### src/rtl/combo_lock_pkg.sv
// rtl/combo_lock_pkg.sv - shared types and helpers for the parametrised combination lock
package combo_lock_pkg;

  typedef enum logic [1:0] {
    ST_LOCKED,
    ST_OPEN,
    ST_PROG,
    ST_LOCKOUT
  } lock_state_t;

  // Widths for the default configuration; instances recompute from their own parameters.
  localparam int IDX_W  = $clog2(4 + 1);
  localparam int FAIL_W = $clog2(3 + 1);

  localparam int MAX_CODE_BITS = 256;

  // Digit 0 is the most significant digit of the packed code.
  function automatic logic [31:0] get_digit(input logic [MAX_CODE_BITS-1:0] packed_code,
                                            input int idx, input int seq_len, input int code_w);
    logic [MAX_CODE_BITS-1:0] shifted;
    shifted = packed_code >> ((seq_len - 1 - idx) * code_w);
    return shifted[31:0] & ((32'd1 << code_w) - 32'd1);
  endfunction

endpackage

### src/rtl/combo_lockout_timer.sv
// rtl/combo_lockout_timer.sv - down-counter holding the lock in lockout; busy while nonzero
module combo_lockout_timer #(
  parameter int LOCKOUT_CYCLES = 1024
) (
  input  logic clk,
  input  logic rst,
  input  logic start,
  input  logic clear,
  output logic busy
);

  localparam int CW = (LOCKOUT_CYCLES > 1) ? $clog2(LOCKOUT_CYCLES) : 1;

  logic [CW-1:0] count;

  always_ff @(posedge clk or posedge rst) begin
    if (rst) begin
      count <= '0;
    end else if (clear) begin
      count <= '0;
    end else if (start) begin
      count <= CW'(LOCKOUT_CYCLES - 1);
    end else if (count != '0) begin
      count <= count - 1'b1;
    end
  end

  assign busy = (count != '0);

endmodule

### src/rtl/combo_lock_param.sv
// rtl/combo_lock_param.sv - multi-digit combination lock with fail counting, lockout and runtime reprogramming
module combo_lock_param
  import combo_lock_pkg::*;
#(
  parameter int CODE_W = 4,
  parameter int SEQ_LEN = 4,
  parameter int MAX_FAILS = 3,
  parameter int LOCKOUT_CYCLES = 1024,
  parameter logic [SEQ_LEN*CODE_W-1:0] DEFAULT_CODE = 16'h1234
) (
  input  logic                             CLK,
  input  logic                             RST,
  input  logic                             masterRST,
  input  logic [CODE_W-1:0]                code,
  input  logic                             code_valid,
  input  logic                             prog_req,
  input  logic                             relock,
  output logic                             unlocked,
  output logic                             lockout,
  output logic                             prog_mode,
  output logic                             err,
  output logic [$clog2(SEQ_LEN+1)-1:0]     digit_idx,
  output logic [$clog2(MAX_FAILS+1)-1:0]   fail_cnt
);

  localparam int IW = $clog2(SEQ_LEN + 1);
  localparam int FW = $clog2(MAX_FAILS + 1);
  localparam int CB = SEQ_LEN * CODE_W;
  localparam logic [IW-1:0] LAST_IDX = IW'(SEQ_LEN - 1);
  localparam logic [FW-1:0] FAIL_MAX = FW'(MAX_FAILS);

  lock_state_t state, next_state;
  logic [CB-1:0] stored_code, shadow, shadow_nx;
  logic          mismatch_flag, err_q, timer_busy, timer_start;
  logic          last_digit, entry_bad;
  logic [CODE_W-1:0] expected_digit;
  logic [FW-1:0] fail_inc;

  assign expected_digit = CODE_W'(get_digit(MAX_CODE_BITS'(stored_code), int'(digit_idx), SEQ_LEN, CODE_W));
  assign last_digit     = (digit_idx == LAST_IDX);
  assign entry_bad      = mismatch_flag | (code != expected_digit);
  assign fail_inc       = (fail_cnt == FAIL_MAX) ? fail_cnt : fail_cnt + 1'b1;

  always_comb begin
    shadow_nx = shadow;
    for (int i = 0; i < SEQ_LEN; i++) begin
      if (digit_idx == IW'(i)) shadow_nx[(SEQ_LEN-1-i)*CODE_W +: CODE_W] = code;
    end
  end

  always_ff @(posedge CLK or posedge RST) begin
    if (RST) state <= ST_LOCKED;
    else     state <= next_state;
  end

  always_comb begin
    next_state = state;
    if (masterRST) begin
      next_state = ST_LOCKED;
    end else begin
      case (state)
        ST_LOCKED:
          if (!relock && code_valid && last_digit) begin
            if (!entry_bad)               next_state = ST_OPEN;
            else if (fail_inc == FAIL_MAX) next_state = ST_LOCKOUT;
          end
        ST_OPEN:
          if (relock)        next_state = ST_LOCKED;
          else if (prog_req) next_state = ST_PROG;
        ST_PROG:
          if (relock || (code_valid && last_digit)) next_state = ST_LOCKED;
        ST_LOCKOUT:
          if (!timer_busy) next_state = ST_LOCKED;
        default: next_state = ST_LOCKED;
      endcase
    end
  end

  always_comb begin
    unlocked  = (state == ST_OPEN);
    lockout   = (state == ST_LOCKOUT);
    prog_mode = (state == ST_PROG);
    err       = err_q;
  end

  // Entry progress, fail history and the programmable code.
  always_ff @(posedge CLK or posedge RST) begin
    if (RST) begin
      stored_code   <= DEFAULT_CODE;
      shadow        <= '0;
      digit_idx     <= '0;
      fail_cnt      <= '0;
      mismatch_flag <= 1'b0;
      err_q         <= 1'b0;
    end else if (masterRST) begin
      stored_code   <= DEFAULT_CODE;
      shadow        <= '0;
      digit_idx     <= '0;
      fail_cnt      <= '0;
      mismatch_flag <= 1'b0;
      err_q         <= 1'b0;
    end else begin
      err_q <= 1'b0;
      case (state)
        ST_LOCKED:
          if (relock) begin
            digit_idx     <= '0;
            mismatch_flag <= 1'b0;
          end else if (code_valid) begin
            if (last_digit) begin
              digit_idx     <= '0;
              mismatch_flag <= 1'b0;
              if (entry_bad) begin
                err_q    <= 1'b1;
                fail_cnt <= fail_inc;
              end else begin
                fail_cnt <= '0;
              end
            end else begin
              digit_idx     <= digit_idx + 1'b1;
              mismatch_flag <= entry_bad;
            end
          end
        ST_OPEN:
          if (!relock && prog_req) digit_idx <= '0;
        ST_PROG:
          if (relock) begin
            digit_idx <= '0;
            shadow    <= '0;
          end else if (code_valid) begin
            shadow <= shadow_nx;
            if (last_digit) begin
              stored_code <= shadow_nx;
              digit_idx   <= '0;
            end else begin
              digit_idx <= digit_idx + 1'b1;
            end
          end
        ST_LOCKOUT:
          if (!timer_busy) fail_cnt <= '0;
        default: ;
      endcase
    end
  end

  assign timer_start = (state == ST_LOCKED) && (next_state == ST_LOCKOUT);

  combo_lockout_timer #(
    .LOCKOUT_CYCLES(LOCKOUT_CYCLES)
  ) u_timer (
    .clk  (CLK),
    .rst  (RST),
    .start(timer_start),
    .clear(masterRST),
    .busy (timer_busy)
  );

endmodule
### config.mk
export PLATFORM = asap7
export DESIGN_NAME = combo_lock_param
export DESIGN_NICKNAME = d
export VERILOG_FILES = /design/src/rtl/combo_lock_pkg.sv /design/src/rtl/combo_lockout_timer.sv /design/src/rtl/combo_lock_param.sv
export SDC_FILE = /design/constraint.sdc
export NUM_CORES = 1
export LEC_CHECK = 0
export BUFFER_PORTS_ARGS = -buffer_cell BUFx2_ASAP7_75t_R
export CAP_MARGIN = 25
export CORE_MARGIN = 2
export CORE_UTILIZATION = 45
export CORNER = BC
export DETAILED_ROUTE_END_ITERATION = 10
export PLACE_DENSITY = 0.7
export SYNTH_ARGS = -nofsm -noshare
export SYNTH_HDL_FRONTEND = slang
export SYNTH_SLANG_ARGS = --single-unit
### constraint.sdc
# times in ps, capacitances in fF
create_clock -name CLK -period 279 [get_ports CLK]
set_input_delay 27.9 -clock CLK [delete_from_list [all_inputs] [get_ports CLK]]
set_output_delay 27.9 -clock CLK [all_outputs]
set_load 0.5 [all_outputs]
### asap7_excerpts/config.mk
# From asap7/config.mk (excerpt)
# The design's config.mk overrides what is set with ?=.
export DONT_USE_CELLS          = *x1p*_ASAP7* *xp*_ASAP7*
export DONT_USE_CELLS          += SDF* ICG*
export MIN_ROUTING_LAYER       ?= M2
export MIN_CLK_ROUTING_LAYER   ?= M4
export MAX_ROUTING_LAYER       ?= M7
### asap7_excerpts/tech.lef
# From asap7/lef/asap7_tech_1x_201209.lef (excerpt)
LAYER M2
  TYPE ROUTING ;
  DIRECTION HORIZONTAL ;
  WIDTH 0.018 ;
  PITCH 0.045 0.036 ;
END M2
LAYER M3
  TYPE ROUTING ;
  DIRECTION VERTICAL ;
  PITCH 0.036 ;
  WIDTH 0.018 ;
END M3
LAYER M4
  TYPE ROUTING ;
  DIRECTION HORIZONTAL ;
  PITCH 0.048 ;
  WIDTH 0.024 ;
END M4
LAYER M5
  TYPE ROUTING ;
  DIRECTION VERTICAL ;
  PITCH 0.048 ;
  WIDTH 0.024 ;
END M5
LAYER M6
  TYPE ROUTING ;
  DIRECTION HORIZONTAL ;
  PITCH 0.064 ;
  WIDTH 0.032 ;
END M6
LAYER M7
  TYPE ROUTING ;
  DIRECTION VERTICAL ;
  PITCH 0.064 ;
  WIDTH 0.032 ;
  TYPE ROUTING ;
  DIRECTION VERTICAL ;
END M7
# From asap7/lef/asap7sc7p5t_28_R_1x_220121a.lef (excerpt)
SITE asap7sc7p5t
  CLASS CORE ;
  SIZE 0.054 BY 0.270 ;
END asap7sc7p5t
### asap7_excerpts/setRC.tcl
# From asap7/setRC.tcl (excerpt)
# kohm/um and fF/um, for estimates until the routed wires are extracted.
set_layer_rc -layer M2 -resistance 4.62311E-02 -capacitance 1.84542E-01
set_layer_rc -layer M3 -resistance 3.63251E-02 -capacitance 1.53955E-01
set_layer_rc -layer M4 -resistance 2.03083E-02 -capacitance 1.89434E-01
set_layer_rc -layer M5 -resistance 1.93005E-02 -capacitance 1.71593E-01
set_layer_rc -layer M6 -resistance 1.18619E-02 -capacitance 1.76146E-01
set_layer_rc -layer M7 -resistance 1.25311E-02 -capacitance 1.47030E-01
set_wire_rc -signal -resistance 3.23151E-02 -capacitance 1.73323E-01
set_wire_rc -clock -resistance 5.13971E-02 -capacitance 1.44549E-01
### asap7_excerpts/cells.lib
/* Parts of the Liberty data used for synthesis and timing (excerpt, values as in the source). It
   holds, for a selection of cell families, the type with the most instances after synthesis of the
   first run. Some cells of the worst setup path after synthesis of the first run are included. Some
   of that path's arcs have their delay table, in full. Where several tables fit an arc's edges, the
   slowest sets its delay; tables that set no delay on this path are left out. Further tables are
   examples, with their first few index points only. Units and nominal conditions, the same in each
   file, are given once. Other cells, attributes and tables are omitted. */
/* asap7/lib/NLDM/asap7sc7p5t_AO_RVT_FF_nldm_211120.lib.gz */
library (asap7sc7p5t_AO_RVT_FF_nldm_211120) {
  delay_model : table_lookup;
  capacitive_load_unit (1,ff);
  leakage_power_unit : "1pW";
  time_unit : "1ps";
  voltage_unit : "1V";
  nom_temperature : 0;
  nom_voltage : 0.77;
  operating_conditions (PVT_0P77V_0C) {
    process : 1;
    temperature : 0;
    voltage : 0.77;
  }
  lu_table_template (delay_template_7x7_x1) {
    variable_1 : input_net_transition;
    variable_2 : total_output_net_capacitance;
  }
  cell (AOI221x1_ASAP7_75t_R) {
    area : 0.20412;
    pin (Y) {
      direction : output;
      function : "(!A1 * !B1 * !C) + (!A1 * !B2 * !C) + (!A2 * !B1 * !C) + (!A2 * !B2 * !C)";
      max_capacitance : 46.08;
      timing () {
        related_pin : "B1";
        timing_sense : negative_unate;
        timing_type : combinational;
        when : "(A1 * !A2 * B2 * !C)";
        cell_fall (delay_template_7x7_x1) {
          index_1 ("5, 10, 20, 40, 80, 160, 320");
          index_2 ("0.72, 1.44, 2.88, 5.76, 11.52, 23.04, 46.08");
          values ( \
            "10.2516, 13.2801, 19.1363, 30.6818, 53.6528, 99.5504, 191.318", \
            "11.5881, 14.72, 20.6556, 32.2465, 55.2002, 101.106, 192.914", \
            "14.3985, 17.6587, 23.5564, 35.0659, 58.0405, 103.919, 195.676", \
            "18.4039, 22.4711, 29.4039, 41.1277, 64.1905, 109.89, 201.695", \
            "23.757, 29.001, 37.8872, 52.7252, 76.8065, 122.759, 213.951", \
            "31.1631, 37.6441, 49.275, 68.2251, 99.0779, 148.04, 239.031", \
            "41.9743, 50.4876, 65.1713, 89.0337, 128.865, 191.767, 290.361" \
          );
        }
      }
    }
    pin (A1) {
      direction : input;
      capacitance : 0.975663;
    }
    pin (A2) {
      direction : input;
      capacitance : 0.929709;
    }
    pin (B1) {
      direction : input;
      capacitance : 0.978058;
    }
    pin (B2) {
      direction : input;
      capacitance : 0.937198;
    }
    pin (C) {
      direction : input;
      capacitance : 0.953341;
    }
  }
}
/* asap7/lib/NLDM/asap7sc7p5t_INVBUF_RVT_FF_nldm_220122.lib.gz */
library (asap7sc7p5t_INVBUF_RVT_FF_nldm_211120) {
  cell (INVx1_ASAP7_75t_R) {
    area : 0.04374;
    leakage_power () {
      value : 32.6162;
    }
    pin (Y) {
      direction : output;
      function : "!A";
      max_capacitance : 46.08;
    }
    pin (A) {
      direction : input;
      capacitance : 0.683716;
    }
  }
}
/* asap7/lib/NLDM/asap7sc7p5t_OA_RVT_FF_nldm_211120.lib.gz */
library (asap7sc7p5t_OA_RVT_FF_nldm_211120) {
  cell (OA211x2_ASAP7_75t_R) {
    area : 0.11664;
    leakage_power () {
      value : 109.87;
    }
    pin (Y) {
      direction : output;
      function : "(A1 * B * C) + (A2 * B * C)";
      max_capacitance : 92.16;
    }
    pin (A1) {
      direction : input;
      capacitance : 0.541166;
    }
    pin (A2) {
      direction : input;
      capacitance : 0.570419;
    }
    pin (B) {
      direction : input;
      capacitance : 0.437017;
    }
    pin (C) {
      direction : input;
      capacitance : 0.447261;
    }
  }
}
/* asap7/lib/NLDM/asap7sc7p5t_SIMPLE_RVT_FF_nldm_211120.lib.gz */
library (asap7sc7p5t_SIMPLE_RVT_FF_nldm_250407) {
  lu_table_template (delay_template_7x7) {
    variable_1 : input_net_transition;
    variable_2 : total_output_net_capacitance;
  }
  cell (OR2x2_ASAP7_75t_R) {
    area : 0.08748;
    cell_leakage_power : 106.799;
    leakage_power () {
      value : 106.799;
    }
    pin (Y) {
      direction : output;
      function : "(A) + (B)";
      max_capacitance : 92.16;
    }
    pin (A) {
      direction : input;
      capacitance : 0.574119;
    }
    pin (B) {
      direction : input;
      capacitance : 0.572042;
    }
  }
  cell (XNOR2x2_ASAP7_75t_R) {
    area : 0.16038;
    pin (Y) {
      direction : output;
      function : "(A * B) + (!A * !B)";
      max_capacitance : 92.16;
      timing () {
        related_pin : "B";
        timing_sense : non_unate;
        timing_type : combinational;
        cell_rise (delay_template_7x7) {
          index_1 ("5, 10, 20, 40, 80, 160, 320");
          index_2 ("1.44, 2.88, 5.76, 11.52, 23.04, 46.08, 92.16");
          values ( \
            "20.2804, 22.5535, 26.6155, 34.3538, 49.5949, 79.9903, 140.713", \
            "21.748, 24.0141, 28.081, 35.8203, 51.0566, 81.4498, 142.173", \
            "24.3823, 26.647, 30.717, 38.4573, 53.7024, 84.1071, 144.818", \
            "27.984, 30.251, 34.3231, 42.0639, 57.2969, 87.6904, 148.423", \
            "33.1852, 35.4639, 39.5367, 47.2814, 62.5536, 92.9038, 153.617", \
            "40.6356, 42.9341, 47.0218, 54.7773, 70.0252, 100.459, 161.107", \
            "51.6216, 53.9281, 58.0407, 65.8239, 81.1063, 111.496, 172.279" \
          );
        }
      }
    }
    pin (A) {
      direction : input;
      capacitance : 1.08224;
    }
    pin (B) {
      direction : input;
      capacitance : 1.01434;
    }
  }
}
/* asap7/lib/NLDM/asap7sc7p5t_SEQ_RVT_FF_nldm_220123.lib */
library (asap7sc7p5t_SEQ_RVT_FF_nldm_220123) {
  power_lut_template (passive_power_template_7x1) {
    variable_1 : input_transition_time;
  }
  cell (DFFASRHQNx1_ASAP7_75t_R) {
    area : 0.37908;
    leakage_power () {
      value : 190.671;
    }
    pin (QN) {
      direction : output;
      function : "IQN";
      max_capacitance : 46.08;
    }
    pin (CLK) {
      direction : input;
      capacitance : 0.503152;
      internal_power () {
        when : "(!D * !RESETN * !SETN * !QN)";
        rise_power (passive_power_template_7x1) {
          index_1 ("5, 10");
          values ( \
            "0.3345, 0.32966" \
          );
        }
      }
    }
    pin (D) {
      direction : input;
      capacitance : 0.623429;
    }
    pin (RESETN) {
      direction : input;
      capacitance : 0.802909;
    }
    pin (SETN) {
      direction : input;
      capacitance : 1.16446;
    }
    ff (IQN,IQNN) {
      clear : "!SETN";
      clocked_on : "CLK";
      next_state : "!D";
      preset : "!RESETN";
    }
  }
}
# == After elaboration in Yosys (flattened, before gate mapping) ==
# Cells that the tools add are included.
# W data, S select, Z words.
# op_classes
addsub,4
n_eq_ne,17
n_shift,1
n_mux,50
bitwise,1
reduce_logical,24
# ops
cell,count
$mux W16,9
$shr A16 B32 Y4,1
$mux W10,3
$mux W2,15
$mux W4,4
$mux W3,5
$ne A3 B3 Y1 const B,4
$reduce_bool A3 Y1,4
$mux W1,11
$eq A2 B2 Y1 const B,5
$reduce_bool A10 Y1,1
$sub A10 B1 Y10 const B,1
$pmux W2 S4,1
$reduce_bool A2 Y1,4
$eq A3 B2 Y1 const B,2
$pmux W3 S2,1
$logic_and A1 B1 Y1,5
$reduce_and A5 Y1,1
$ne A4 B1 Y1 const B,1
$ne A4 B4 Y1,1
$pmux W2 S2,1
$reduce_and A2 Y1,2
$reduce_and A4 Y1,1
$sub A2 B3 Y4 const A,1
other kinds (13),13
# word_totals
ff_bits,51
inputBits,10
output_inout_bits,9
wordCells,105

# == Depth between registers and ports, before layout ==
# Gate-level depths: netlist of the first run.
# logic_depth
ltp_word,12
mapped_depth,10
depth_no_buf,7

# == Modules after synthesis ==
# A second synthesis of the first run with hierarchy kept.
# hier_totals
cells_unflattened,285
area_unflattened_um2,40.518
# modules_own_cells
module,n_inst,cells_each,area_each_um2,seq_area_each_um2
combo_lock_param,1,237,32.455,14.026
combo_lockout_timer,1,48,8.063,3.791

# == Worst setup path after synthesis of the first run ==
# Ideal clock, no wire load.
# synth_timing
path_type,register to register
startpoint,register digit_idx[0]
endpoint,register u_timer.count[0]
setup_ps,5.3
arrival_time_ps,219.4
setup_slack_ps,54.3
path_stages_with_launch,9
path_buffers,2
path_cell_list,DFFASRHQNx1 BUFx2 OA211x2 AO21x2 XNOR2x2 AOI221x1 OA211x2 BUFx6f AO21x2
# synth_between
elab_chain_len,12
# synth_lines
item,line_no,text
start: declaration,combo_lock_param.sv:22,"output logic [$clog2(SEQ_LEN+1)-1:0] digit_idx,"
start signal: assignment,combo_lock_param.sv:120,digit_idx <= digit_idx + 1'b1;
start signal: assignment,combo_lock_param.sv:136,digit_idx <= digit_idx + 1'b1;
$sub A2 B3 Y4,combo_lock_pkg.sv:21,shifted = packed_code >> ((seq_len - 1 - idx) * code_w);
$shr A16 B32 Y4,combo_lock_pkg.sv:21,
$ne A4 B4 Y1,combo_lock_param.sv:41,assign entry_bad = mismatch_flag | (code != expected_digit);
$or A1 B1 Y1,combo_lock_param.sv:41,
$mux W2,combo_lock_param.sv:64,if (!entry_bad) next_state = ST_OPEN;
$mux W2,combo_lock_param.sv:63,if (!relock && code_valid && last_digit) begin
$pmux W2 S4 *,combo_lock_param.sv:61,case (state)
$mux W2 *,combo_lock_param.sv:58,if (masterRST) begin
$eq A2 B2 Y1 *,combo_lock_param.sv:146,assign timer_start = (state == ST_LOCKED) && (next_state == ST_LOCKOUT);
$logic_and A1 B1 Y1 *,combo_lock_param.sv:146,
$mux W10,combo_lockout_timer.sv:21,end else if (start) begin
$mux W10,combo_lockout_timer.sv:19,end else if (clear) begin
end signal: assignment,combo_lockout_timer.sv:22,count <= CW'(LOCKOUT_CYCLES - 1);
end signal: assignment,combo_lockout_timer.sv:24,count <= count - 1'b1;
end: declaration,combo_lockout_timer.sv:14,logic [CW-1:0] count;
# Mark *: on every way between the ends. The rest lies on a longest branch, timed or not.
# A chain may end at the register's enable or synchronous reset.

# == Worst setup path after layout of the first run ==
# layout_timing
startpoint,register digit_idx[1]
endpoint,register stored_code[6]
# layout_between
elab_chain_len,7
# layout_lines
item,line_no,text
$eq A3 B2 Y1,combo_lock_param.sv:47,if (digit_idx == IW'(i)) shadow_nx[(SEQ_LEN-1-i)*CODE_W +: CODE_W] = code;
$mux W4,combo_lock_param.sv:47,
$mux W16,combo_lock_param.sv:132,if (last_digit) begin
$mux W16,combo_lock_param.sv:130,end else if (code_valid) begin
$mux W16,combo_lock_param.sv:127,if (relock) begin
$mux W16,combo_lock_param.sv:104,case (state)
$mux W16,combo_lock_param.sv:95,end else if (masterRST) begin
end signal: assignment,combo_lock_param.sv:133,stored_code <= shadow_nx;
end: declaration,combo_lock_param.sv:33,"logic [CB-1:0] stored_code, shadow, shadow_nx;"
# Parallel ways exist; a longest one is shown, timed or not. The select of a mux whose other input is x is not followed.

# == Cells and area after synthesis of the first run, for the excerpt's cell types ==
# synth_cells_by_type
cell,count,total_area_um2
DFFASRHQNx1,47,17.817
INVx1,41,1.793
OA211x2,23,2.683
OR2x2,21,1.837
XNOR2x2,4,0.642
AOI221x1,1,0.204
types not in the excerpt (28),156,16.607
all cells,293,41.582

# == Worst setup path after synthesis of the first run, arc by arc ==
# Ideal clock, no wire load.
# synth_path_start
path_type,register to register
launch_clock_arrival_ps,0.0
# synth_arcs
cell,pins,edge_in_out,input_transition_ps,output_load_fF,cell_delay_ps
DFFASRHQNx1,CLK->QN,rise->fall,0.0,2.59,43.9
BUFx2,A->Y,fall->fall,25.3,6.03,25.8
OA211x2,A2->Y,fall->fall,18.3,0.64,24.5
AO21x2,B->Y,fall->fall,9.2,2.99,21.8
XNOR2x2,B->Y,fall->rise,11.9,0.96,21.5
AOI221x1,B1->Y,rise->fall,7.7,2.24,17.3
OA211x2,A2->Y,fall->fall,31.8,1.90,30.8
BUFx6f,A->Y,fall->fall,12.5,6.23,16.0
AO21x2,B->Y,fall->fall,8.8,0.62,17.6
# synth_path_end
arrival_time_ps,219.4
t_required_ps,273.7
setup_slack_ps,54.3

==> metrics.txt, run 1 <==
# TYPE chip_impl_metric gauge
chip_impl_info{name="outcome",value="complete, no violations"} 1
chip_impl_metric{name="initial_core_util",unit="%"} 46.0
chip_impl_metric{name="dieArea",unit="sq um"} 185
chip_impl_metric{name="final_layout_size_suffix_gt1_share",unit="%"} 33.1
chip_impl_metric{name="buffer_ports.inserted",unit=""} 18
chip_impl_metric{name="grt_start_max_net_pins",unit=""} 21
chip_impl_metric{name="ant_nets",unit=""} 0
chip_impl_info{name="root_buffer",value="BUFx2_ASAP7_75t_R"} 1
chip_impl_metric{name="fin_crit_sh",unit="%"} 92.3
chip_impl_metric{name="routed-via-count",unit=""} 2872
chip_impl_metric{name="cts.repair_timing.setup_buffer_count",unit=""} 0
chip_impl_metric{name="vias_per_cell",unit=""} 6.73
chip_impl_metric{name="drtIter0Drc",unit=""} 73
chip_impl_metric{name="total_negative_slack_for_setup_checks",unit="ps"} 0
chip_impl_info{name="tritoncts",value="built"} 1
chip_impl_metric{name="die_y",unit="um"} 13.6
chip_impl_metric{name="globalRoute.totalOverflow",unit=""} 0
chip_impl_metric{name="critical_path_required",unit="ps"} 307
chip_impl_metric{name="cts_repair_resize_count",unit=""} 0
chip_impl_metric{name="timing_max_transition_violations_final",unit=""} 0
chip_impl_metric{name="dieWidth",unit="um"} 13.6
chip_impl_metric{name="crit_buf_inv",unit=""} 2
chip_impl_metric{name="drc_errors",unit=""} 0
chip_impl_metric{name="hold_viol_final",unit=""} 0
chip_impl_metric{name="detailed_place_hpwl",unit="um"} 611
chip_impl_metric{name="wl_per_cell",unit="um"} 1.87
chip_impl_metric{name="yosys_warnings",unit=""} 1
chip_impl_info{name="slowest_stage",value="DFFASRHQNx1_ASAP7_75t_R"} 1
chip_impl_metric{name="design.portCount",unit=""} 19
chip_impl_info{name="worstSetupPathType",value="flip-flop to flip-flop"} 1
chip_impl_info{name="holdCritPathClass",value="input pin to async pin"} 1
chip_impl_metric{name="tritoncts.num_buffers",unit=""} 5
chip_impl_info{name="grt_setup_unrepaired",value="false"} 1
chip_impl_metric{name="areaGrowthSynthToFinish",unit="%"} 12.7
chip_impl_info{name="synth_common_cells",value="DFFASRHQNx1_ASAP7_75t_R, INVx1_ASAP7_75t_R, OA211x2_ASAP7_75t_R"} 1
chip_impl_metric{name="worst_slew_margin_rel",unit="%"} 65.5
chip_impl_metric{name="gpl.final_weighted_congestion",unit=""} 0.583
chip_impl_metric{name="crit_path_max_incr_delay",unit="ps"} 72
chip_impl_metric{name="grt_use_total",unit="%"} 5.38
chip_impl_info{name="path_cells",value="INVx6, AND3x4, NAND2x1, OR4x1, INVx2, OA211x2, AOI211x1"} 1
chip_impl_metric{name="worst_slew_pin_slew",unit="ps"} 111
chip_impl_metric{name="cts-htree-levels",unit=""} 2
chip_impl_metric{name="clock_tree.buffer_depth",unit=""} 2
chip_impl_metric{name="crit_path_dat",unit="ps"} 285
chip_impl_metric{name="crit_path_max_fanout",unit=""} 13
chip_impl_metric{name="first_global_vias",unit=""} 2594
chip_impl_metric{name="postSynthRegisterBits",unit=""} 47
chip_impl_metric{name="final.setup_skew",unit="ps"} 4.11
chip_impl_metric{name="synthesis.area_per_instance",unit="sq um"} 0.142
chip_impl_metric{name="worst_setup_hold_path_clk_slew",unit="ps"} 33
chip_impl_info{name="end_kind",value="flip-flop"} 1
chip_impl_metric{name="max_freq",unit="GHz"} 3.88
chip_impl_metric{name="iteration_count_of_the_initial_detailed_routing_pass",unit=""} 2
chip_impl_info{name="yosysMostFrequentCell",value="DFFASRHQNx1_ASAP7_75t_R"} 1
chip_impl_metric{name="grt_pass1_wl",unit="um"} 1300
chip_impl_info{name="setup.worst_path.start_class",value="flip-flop"} 1
chip_impl_metric{name="timing.hold.ws",unit="ps"} 3.63
chip_impl_info{name="ys.flop_type",value="DFFASRHQNx1_ASAP7_75t_R"} 1
chip_impl_metric{name="post-layout-total-power",unit="uW"} 603
chip_impl_info{name="synth.top_cells.by_area",value="DFFASRHQNx1_ASAP7_75t_R, OA211x2_ASAP7_75t_R, AOI211x1_ASAP7_75t_R"} 1
chip_impl_metric{name="fillerInstances",unit=""} 491
chip_impl_metric{name="num_rows",unit=""} 35
chip_impl_metric{name="report.final.setup_viol",unit=""} 0
chip_impl_metric{name="worstSkewPairLatency",unit="ps"} 42
chip_impl_metric{name="async_flop_share",unit="%"} 100
chip_impl_metric{name="synth_cell_types",unit=""} 34
chip_impl_metric{name="synth_area",unit="sq um"} 41.6
chip_impl_info{name="critical-path-top-delay-family",value="simple AND/OR/NAND/NOR gates"} 1
chip_impl_metric{name="post-route-min-period",unit="ps"} 258
chip_impl_metric{name="reg2reg_setup_slack",unit="ps"} 21
chip_impl_metric{name="postRouteWirelength",unit="um"} 799
chip_impl_metric{name="synthCells",unit=""} 293
chip_impl_metric{name="vdd.ir_drop.worst",unit="uV"} 4900
chip_impl_metric{name="layout.nets",unit=""} 366
chip_impl_metric{name="synth_top_cell_area_share",unit="%"} 42.8
chip_impl_metric{name="synth.yosys.seq_area_share",unit="%"} 42.8
chip_impl_info{name="synth_top_cell_by_area",value="DFFASRHQNx1_ASAP7_75t_R"} 1
chip_impl_metric{name="placeableCoreArea",unit="sq um"} 90.3
chip_impl_metric{name="max_cap_viol_count",unit=""} 0
chip_impl_metric{name="power_per_cell_area",unit="nW/um^2"} 12900
chip_impl_metric{name="antenna_cells_inserted",unit=""} 0
chip_impl_metric{name="cts_sinks",unit=""} 47
chip_impl_metric{name="power.static_leakage",unit="uW"} 0.0233
==> metrics by stage <==
stage	worst slack (ps)	std cells	instance area, sq um	util (%)
after floorplan	54.3	339	43.6	-
after global placement	32.5	417	46.0	50.9
after detailed placement	30.1	417	46.0	50.9
after CTS	25.9	427	46.9	51.9
after global routing	12.9	427	46.9	51.9
final	21.4	427	46.9	51.9
==> where the power goes <==
part,switching [uW],internal (uW),total (uW),leakage (uW)
registers,24.5,199,223,0.00494
clock network,84.8,48.5,133,0.000495
logic,117,129,247,0.0178
==> routing by layer <==
layer,GRT usage (%),wire (um)
M7,0,0
M2,13.4,330
M4,1.49,72
M5,1.31,15
M3,10.1,381
M6,0,0
==> timing repair <==
item / 4_1_cts / 5_1_grt
hold endpoints to repair: 4 / 0
hold buffers: 2 / 0
endpoints found under the setup margin: 0 / 0
==> flip-flops by register name, indices dropped and copies added (netlist names) <==
name and cells:
digit_idx 3, u_timer.count 10, err 1, stored_code 16
state 2, shadow 12, fail_cnt 2, mismatch_flag 1
==> layout make-up <==
class | count | area, sq um | share of cell area [%]
clock buffer | 7 | 0.612 | 1.31
clock inverter | 1 | 0.102 | 0.218
inverter | 43 | 1.97 | 4.20
multi-input combinational | 184 | 20.1 | 42.9
sequential | 47 | 17.8 | 38.0
tap | 70 | 2.04 | 4.36
tie | 47 | 2.06 | 4.39
timing repair buffer | 28 | 2.16 | 4.60
==> placed cells by master (no fill, tap or decap), types with 2 or more instances in the layout <==
cell	synthesis	layout
AO21x2_ASAP7_75t_R	9	9
AND4x1_ASAP7_75t_R	3	3
DFFASRHQNx1_ASAP7_75t_R	47	47
NOR2x1_ASAP7_75t_R	9	9
OR2x2_ASAP7_75t_R	21	21
TIEHIx1_ASAP7_75t_R	1	47
BUFx3_ASAP7_75t_R	0	8
INVx1_ASAP7_75t_R	41	41
AND3x1_ASAP7_75t_R	9	9
OR4x1_ASAP7_75t_R	4	4
AO32x1_ASAP7_75t_R	12	12
BUFx2_ASAP7_75t_R	13	26
OAI22x1_ASAP7_75t_R	2	2
OAI21x1_ASAP7_75t_R	7	7
OA211x2_ASAP7_75t_R	23	23
AOI21x1_ASAP7_75t_R	6	6
NAND2x1_ASAP7_75t_R	12	12
AOI211x1_ASAP7_75t_R	11	11
XNOR2x2_ASAP7_75t_R	4	4
AND2x2_ASAP7_75t_R	13	13
XNOR2x1_ASAP7_75t_R	2	2
OA21x2_ASAP7_75t_R	6	6
AO21x1_ASAP7_75t_R	12	12
OR3x1_ASAP7_75t_R	7	7
AND5x1_ASAP7_75t_R	6	6
==> worst paths after layout <==
| path | startpoint | cells after the start | to |
|---|---|---|---|
| worst max register to register | digit_idx[1]$_DFFE_PP0P_ | 7 | stored_code[6]$_DFFE_PP0P_ |
| worst min-delay path | RST | 2 | digit_idx[2]$_DFFE_PP0P_ |
| worst min register to register | fail_cnt[0]$_DFFE_PP0P_ | 1 | fail_cnt[0]$_DFFE_PP0P_ |
| min in group CLK | code[2] | 2 | shadow[10]$_DFFE_PP0P_ |
| worst max-delay path | digit_idx[1]$_DFFE_PP0P_ | 7 | stored_code[6]$_DFFE_PP0P_ |
| max in group asynchronous | RST | 3 | shadow[12]$_DFFE_PP0P_ |
==> cells by family after synthesis <==
family	Yosys count	synth area share [%]
AND/OR/NAND/NOR	88	20.1
XOR/XNOR	6	2.38
flip-flops	47	42.8
other	1	0.105
AO/OA/AOI/OAI	90	25.8
buffers and inverters	61	8.70
No activity file was read; power rests on OpenSTA's default activity.
==> inputs of run 2 (changes only) <==
PLACE_DENSITY = unset   (was 0.7)
PLACE_DENSITY_LB_ADDON = 0.05   (was unset)
==> metrics.txt, run 2 (same netlist as run 1, synthesis figures left out) <==
# TYPE chip_impl_metric gauge
chip_impl_metric{name="routed-via-count",unit=""} 2914
chip_impl_metric{name="num_rows",unit=""} 35
chip_impl_metric{name="hold_viol_final",unit=""} 0
chip_impl_metric{name="power.sequential.fraction",unit="%"} 36.7
chip_impl_metric{name="max_freq",unit="GHz"} 3.92
chip_impl_metric{name="worstSetupPathDepth",unit=""} 6
chip_impl_info{name="grt_busiest_layer",value="M2"} 1
chip_impl_info{name="slowest_stage",value="DFFASRHQNx1_ASAP7_75t_R"} 1
chip_impl_info{name="outcome",value="complete, no violations"} 1
chip_impl_metric{name="crit_path_dat",unit="ps"} 285
chip_impl_info{name="largest_registers",value="stored_code: 16 flops, shadow: 12 flops, u_timer.count: 10 flops"} 1
chip_impl_metric{name="post-route-cell-area",unit="sq um"} 46.8
chip_impl_metric{name="postRouteWirelength",unit="um"} 850
chip_impl_metric{name="worst_slew_pin_slew",unit="ps"} 132
chip_impl_metric{name="gpl.final_weighted_congestion",unit=""} 0.575
chip_impl_metric{name="die_y",unit="um"} 13.6
chip_impl_info{name="critical-path-top-delay-family",value="compound AO/OA/AOI/OAI gates"} 1
chip_impl_metric{name="crit_buf_inv",unit=""} 0
chip_impl_metric{name="power.switching",unit="uW"} 231
chip_impl_metric{name="switching_share",unit="%"} 38.2
chip_impl_metric{name="report.final.setup_viol",unit=""} 0
chip_impl_metric{name="vdd.ir_drop.worst",unit="uV"} 4000
chip_impl_metric{name="grt.m4_usage",unit="%"} 1.75
chip_impl_metric{name="drc_errors",unit=""} 0
chip_impl_metric{name="first_global_vias",unit=""} 2554
chip_impl_metric{name="crit_path_max_incr_delay",unit="ps"} 74
chip_impl_metric{name="placed_area",unit="sq um"} 45.9
chip_impl_metric{name="timing.hold.ws",unit="ps"} 3.78
chip_impl_metric{name="total_negative_slack_for_setup_checks",unit="ps"} 0
chip_impl_metric{name="vias_per_cell",unit=""} 6.84
chip_impl_info{name="setup.worst_path.start_class",value="flip-flop"} 1
chip_impl_metric{name="drtIter0Drc",unit=""} 96
chip_impl_metric{name="placed_cells_incl_taps",unit=""} 416
chip_impl_metric{name="antenna_cells_inserted",unit=""} 0
chip_impl_metric{name="worstSkewPairLatency",unit="ps"} 44
chip_impl_info{name="worstSetupPathType",value="flip-flop to flip-flop"} 1
chip_impl_metric{name="power_per_cell_area",unit="nW/um^2"} 12900
chip_impl_metric{name="reg2reg_depth",unit=""} 6
chip_impl_info{name="path_cells",value="OA211x2, AO21x2, AND5x2, AOI221x1, OA211x2, OR2x2"} 1
chip_impl_metric{name="design.portCount",unit=""} 19
chip_impl_metric{name="largest_register_ffs",unit=""} 16
chip_impl_metric{name="buffer_ports.inserted",unit=""} 18
chip_impl_metric{name="final.setup_skew",unit="ps"} 4.93
chip_impl_info{name="critical-path-top-cell-by-count",value="OA211x2_ASAP7_75t_R"} 1
chip_impl_metric{name="finish.cell_count_without_fillers",unit=""} 426
chip_impl_metric{name="cts_repair_resize_count",unit=""} 0
chip_impl_metric{name="tritoncts.num_buffers",unit=""} 5
chip_impl_info{name="tritoncts",value="built"} 1
chip_impl_info{name="root_buffer",value="BUFx2_ASAP7_75t_R"} 1
chip_impl_metric{name="post-route-min-period",unit="ps"} 255
chip_impl_metric{name="placeableCoreArea",unit="sq um"} 90.3
chip_impl_metric{name="layout.nets",unit=""} 365
chip_impl_metric{name="areaGrowthSynthToFinish",unit="%"} 12.5
chip_impl_metric{name="initial_core_util",unit="%"} 46.0
chip_impl_metric{name="crit_path_max_fanout",unit=""} 11
chip_impl_metric{name="fin_crit_sh",unit="%"} 91.3
chip_impl_metric{name="clock_tree.buffer_depth",unit=""} 2
chip_impl_info{name="mostFrequentLayoutCells",value="DFFASRHQNx1_ASAP7_75t_R, TIEHIx1_ASAP7_75t_R, INVx1_ASAP7_75t_R"} 1
chip_impl_metric{name="wl_per_cell",unit="um"} 2.00
chip_impl_metric{name="iteration_count_of_the_initial_detailed_routing_pass",unit=""} 4
chip_impl_metric{name="worst_slew_margin_rel",unit="%"} 58.7
chip_impl_metric{name="postCtsHoldBufs",unit=""} 2
chip_impl_metric{name="groute.layer.m3.usage",unit="%"} 10.0
chip_impl_metric{name="hold-path-cell-count",unit=""} 2
chip_impl_metric{name="ant_nets",unit=""} 0
chip_impl_metric{name="timing_max_transition_violations_final",unit=""} 0
chip_impl_metric{name="dieArea",unit="sq um"} 185
chip_impl_info{name="largest-register",value="stored_code"} 1
chip_impl_info{name="holdCritPathClass",value="input pin to flip-flop"} 1
chip_impl_metric{name="grt_use_m2",unit="%"} 15.0
chip_impl_info{name="end_kind",value="flip-flop"} 1
chip_impl_metric{name="power.static_leakage",unit="uW"} 0.0232
chip_impl_metric{name="globalRoute.totalOverflow",unit=""} 0
chip_impl_metric{name="grt_pass1_wl",unit="um"} 1350
chip_impl_metric{name="grt_start_max_net_pins",unit=""} 22
chip_impl_metric{name="final_layout_size_suffix_gt1_share",unit="%"} 32.9
chip_impl_metric{name="grt_use_total",unit="%"} 5.69
chip_impl_metric{name="max_cap_viol_count",unit=""} 0
chip_impl_info{name="grt_setup_unrepaired",value="false"} 1
chip_impl_metric{name="power_frac_clock",unit="%"} 22.6
chip_impl_metric{name="p_int",unit="uW"} 374
chip_impl_metric{name="cts_sinks",unit=""} 47
chip_impl_metric{name="cts-htree-levels",unit=""} 2
chip_impl_metric{name="fillerInstances",unit=""} 507
chip_impl_metric{name="dieWidth",unit="um"} 13.6
chip_impl_metric{name="worst_setup_hold_path_clk_slew",unit="ps"} 36
chip_impl_metric{name="power.share.combinational",unit="%"} 40.7
chip_impl_metric{name="critical_path_required",unit="ps"} 309
chip_impl_metric{name="cts.repair_timing.setup_buffer_count",unit=""} 0
chip_impl_metric{name="detailed_place_hpwl",unit="um"} 631
[run 2: cell types whose count changed in the layout (fill, tap and decap cells not counted)]
| cell | previous run | this run |
|---|---|---|
| BUFx2_ASAP7_75t_R | 26 | 25 |
| BUFx3_ASAP7_75t_R | 8 | 7 |
| INVx4_ASAP7_75t_R | 0 | 1 |
[run 2: path summary, 6_finish.rpt]
path,from,endpoint,slack [ps]
setup / recovery,digit_idx[1]$_DFFE_PP0P_,u_timer.count[7]$_DFFE_PP0P_,24
hold / removal,code[2],shadow[6]$_DFFE_PP0P_,4
setup reg to reg,digit_idx[1]$_DFFE_PP0P_,u_timer.count[7]$_DFFE_PP0P_,24
hold reg to reg,fail_cnt[0]$_DFFE_PP0P_,fail_cnt[0]$_DFFE_PP0P_,40
max in group asynchronous,RST,stored_code[6]$_DFFE_PP0P_,199
min in group asynchronous,RST,digit_idx[2]$_DFFE_PP0P_,11
[run 2: layout make-up]
class	count	area, sq um	area share (%)
clock inverters	2	0.190	0.405
inverters	43	1.97	4.21
repair buffers	27	2.07	4.43
tie cells	47	2.06	4.39
clock buffers	6	0.539	1.15
well taps	70	2.04	4.36
multi-input cells	184	20.1	43.0
flip-flops and latches	47	17.8	38.1
[run 2: stage by stage]
step	setup WS, ps	total power (uW)	utilization (%)
after floorplan	54.3	448	-
after global placement	31.8	473	50.8
after detailed placement	31.1	473	50.8
after CTS	24.6	607	51.8
after global routing	17.3	628	51.8
final	24.2	606	51.8
[run 2: power by group through the flow]
| stage | clock network, uW | logic, uW | registers [uW] |
|---|---|---|---|
| global placement | 0 | 245 | 228 |
| detailed placement | 0 | 244 | 229 |
| finish | 137 | 247 | 222 |
| floorplan | 0 | 223 | 225 |
| global route | 147 | 257 | 224 |
| CTS | 139 | 246 | 223 |
[run 2: routing by layer]
| layer | wire (um) | vias up |
|---|---|---|
| M6 | 0 | 0 |
| M7 | 0 | - |
| M3 | 384 | 155 |
| M5 | 13 | 2 |
| M2 | 371 | 1647 |
| M4 | 79 | 15 |
| M1 | - | 1095 |
[run 2: worst reg2reg max path, delay by kind of cell (launching register included)]
kind / cells / stage delay (ps)
flops: 1 / 74
simple gates: 2 / 45
compound gates: 4 / 124
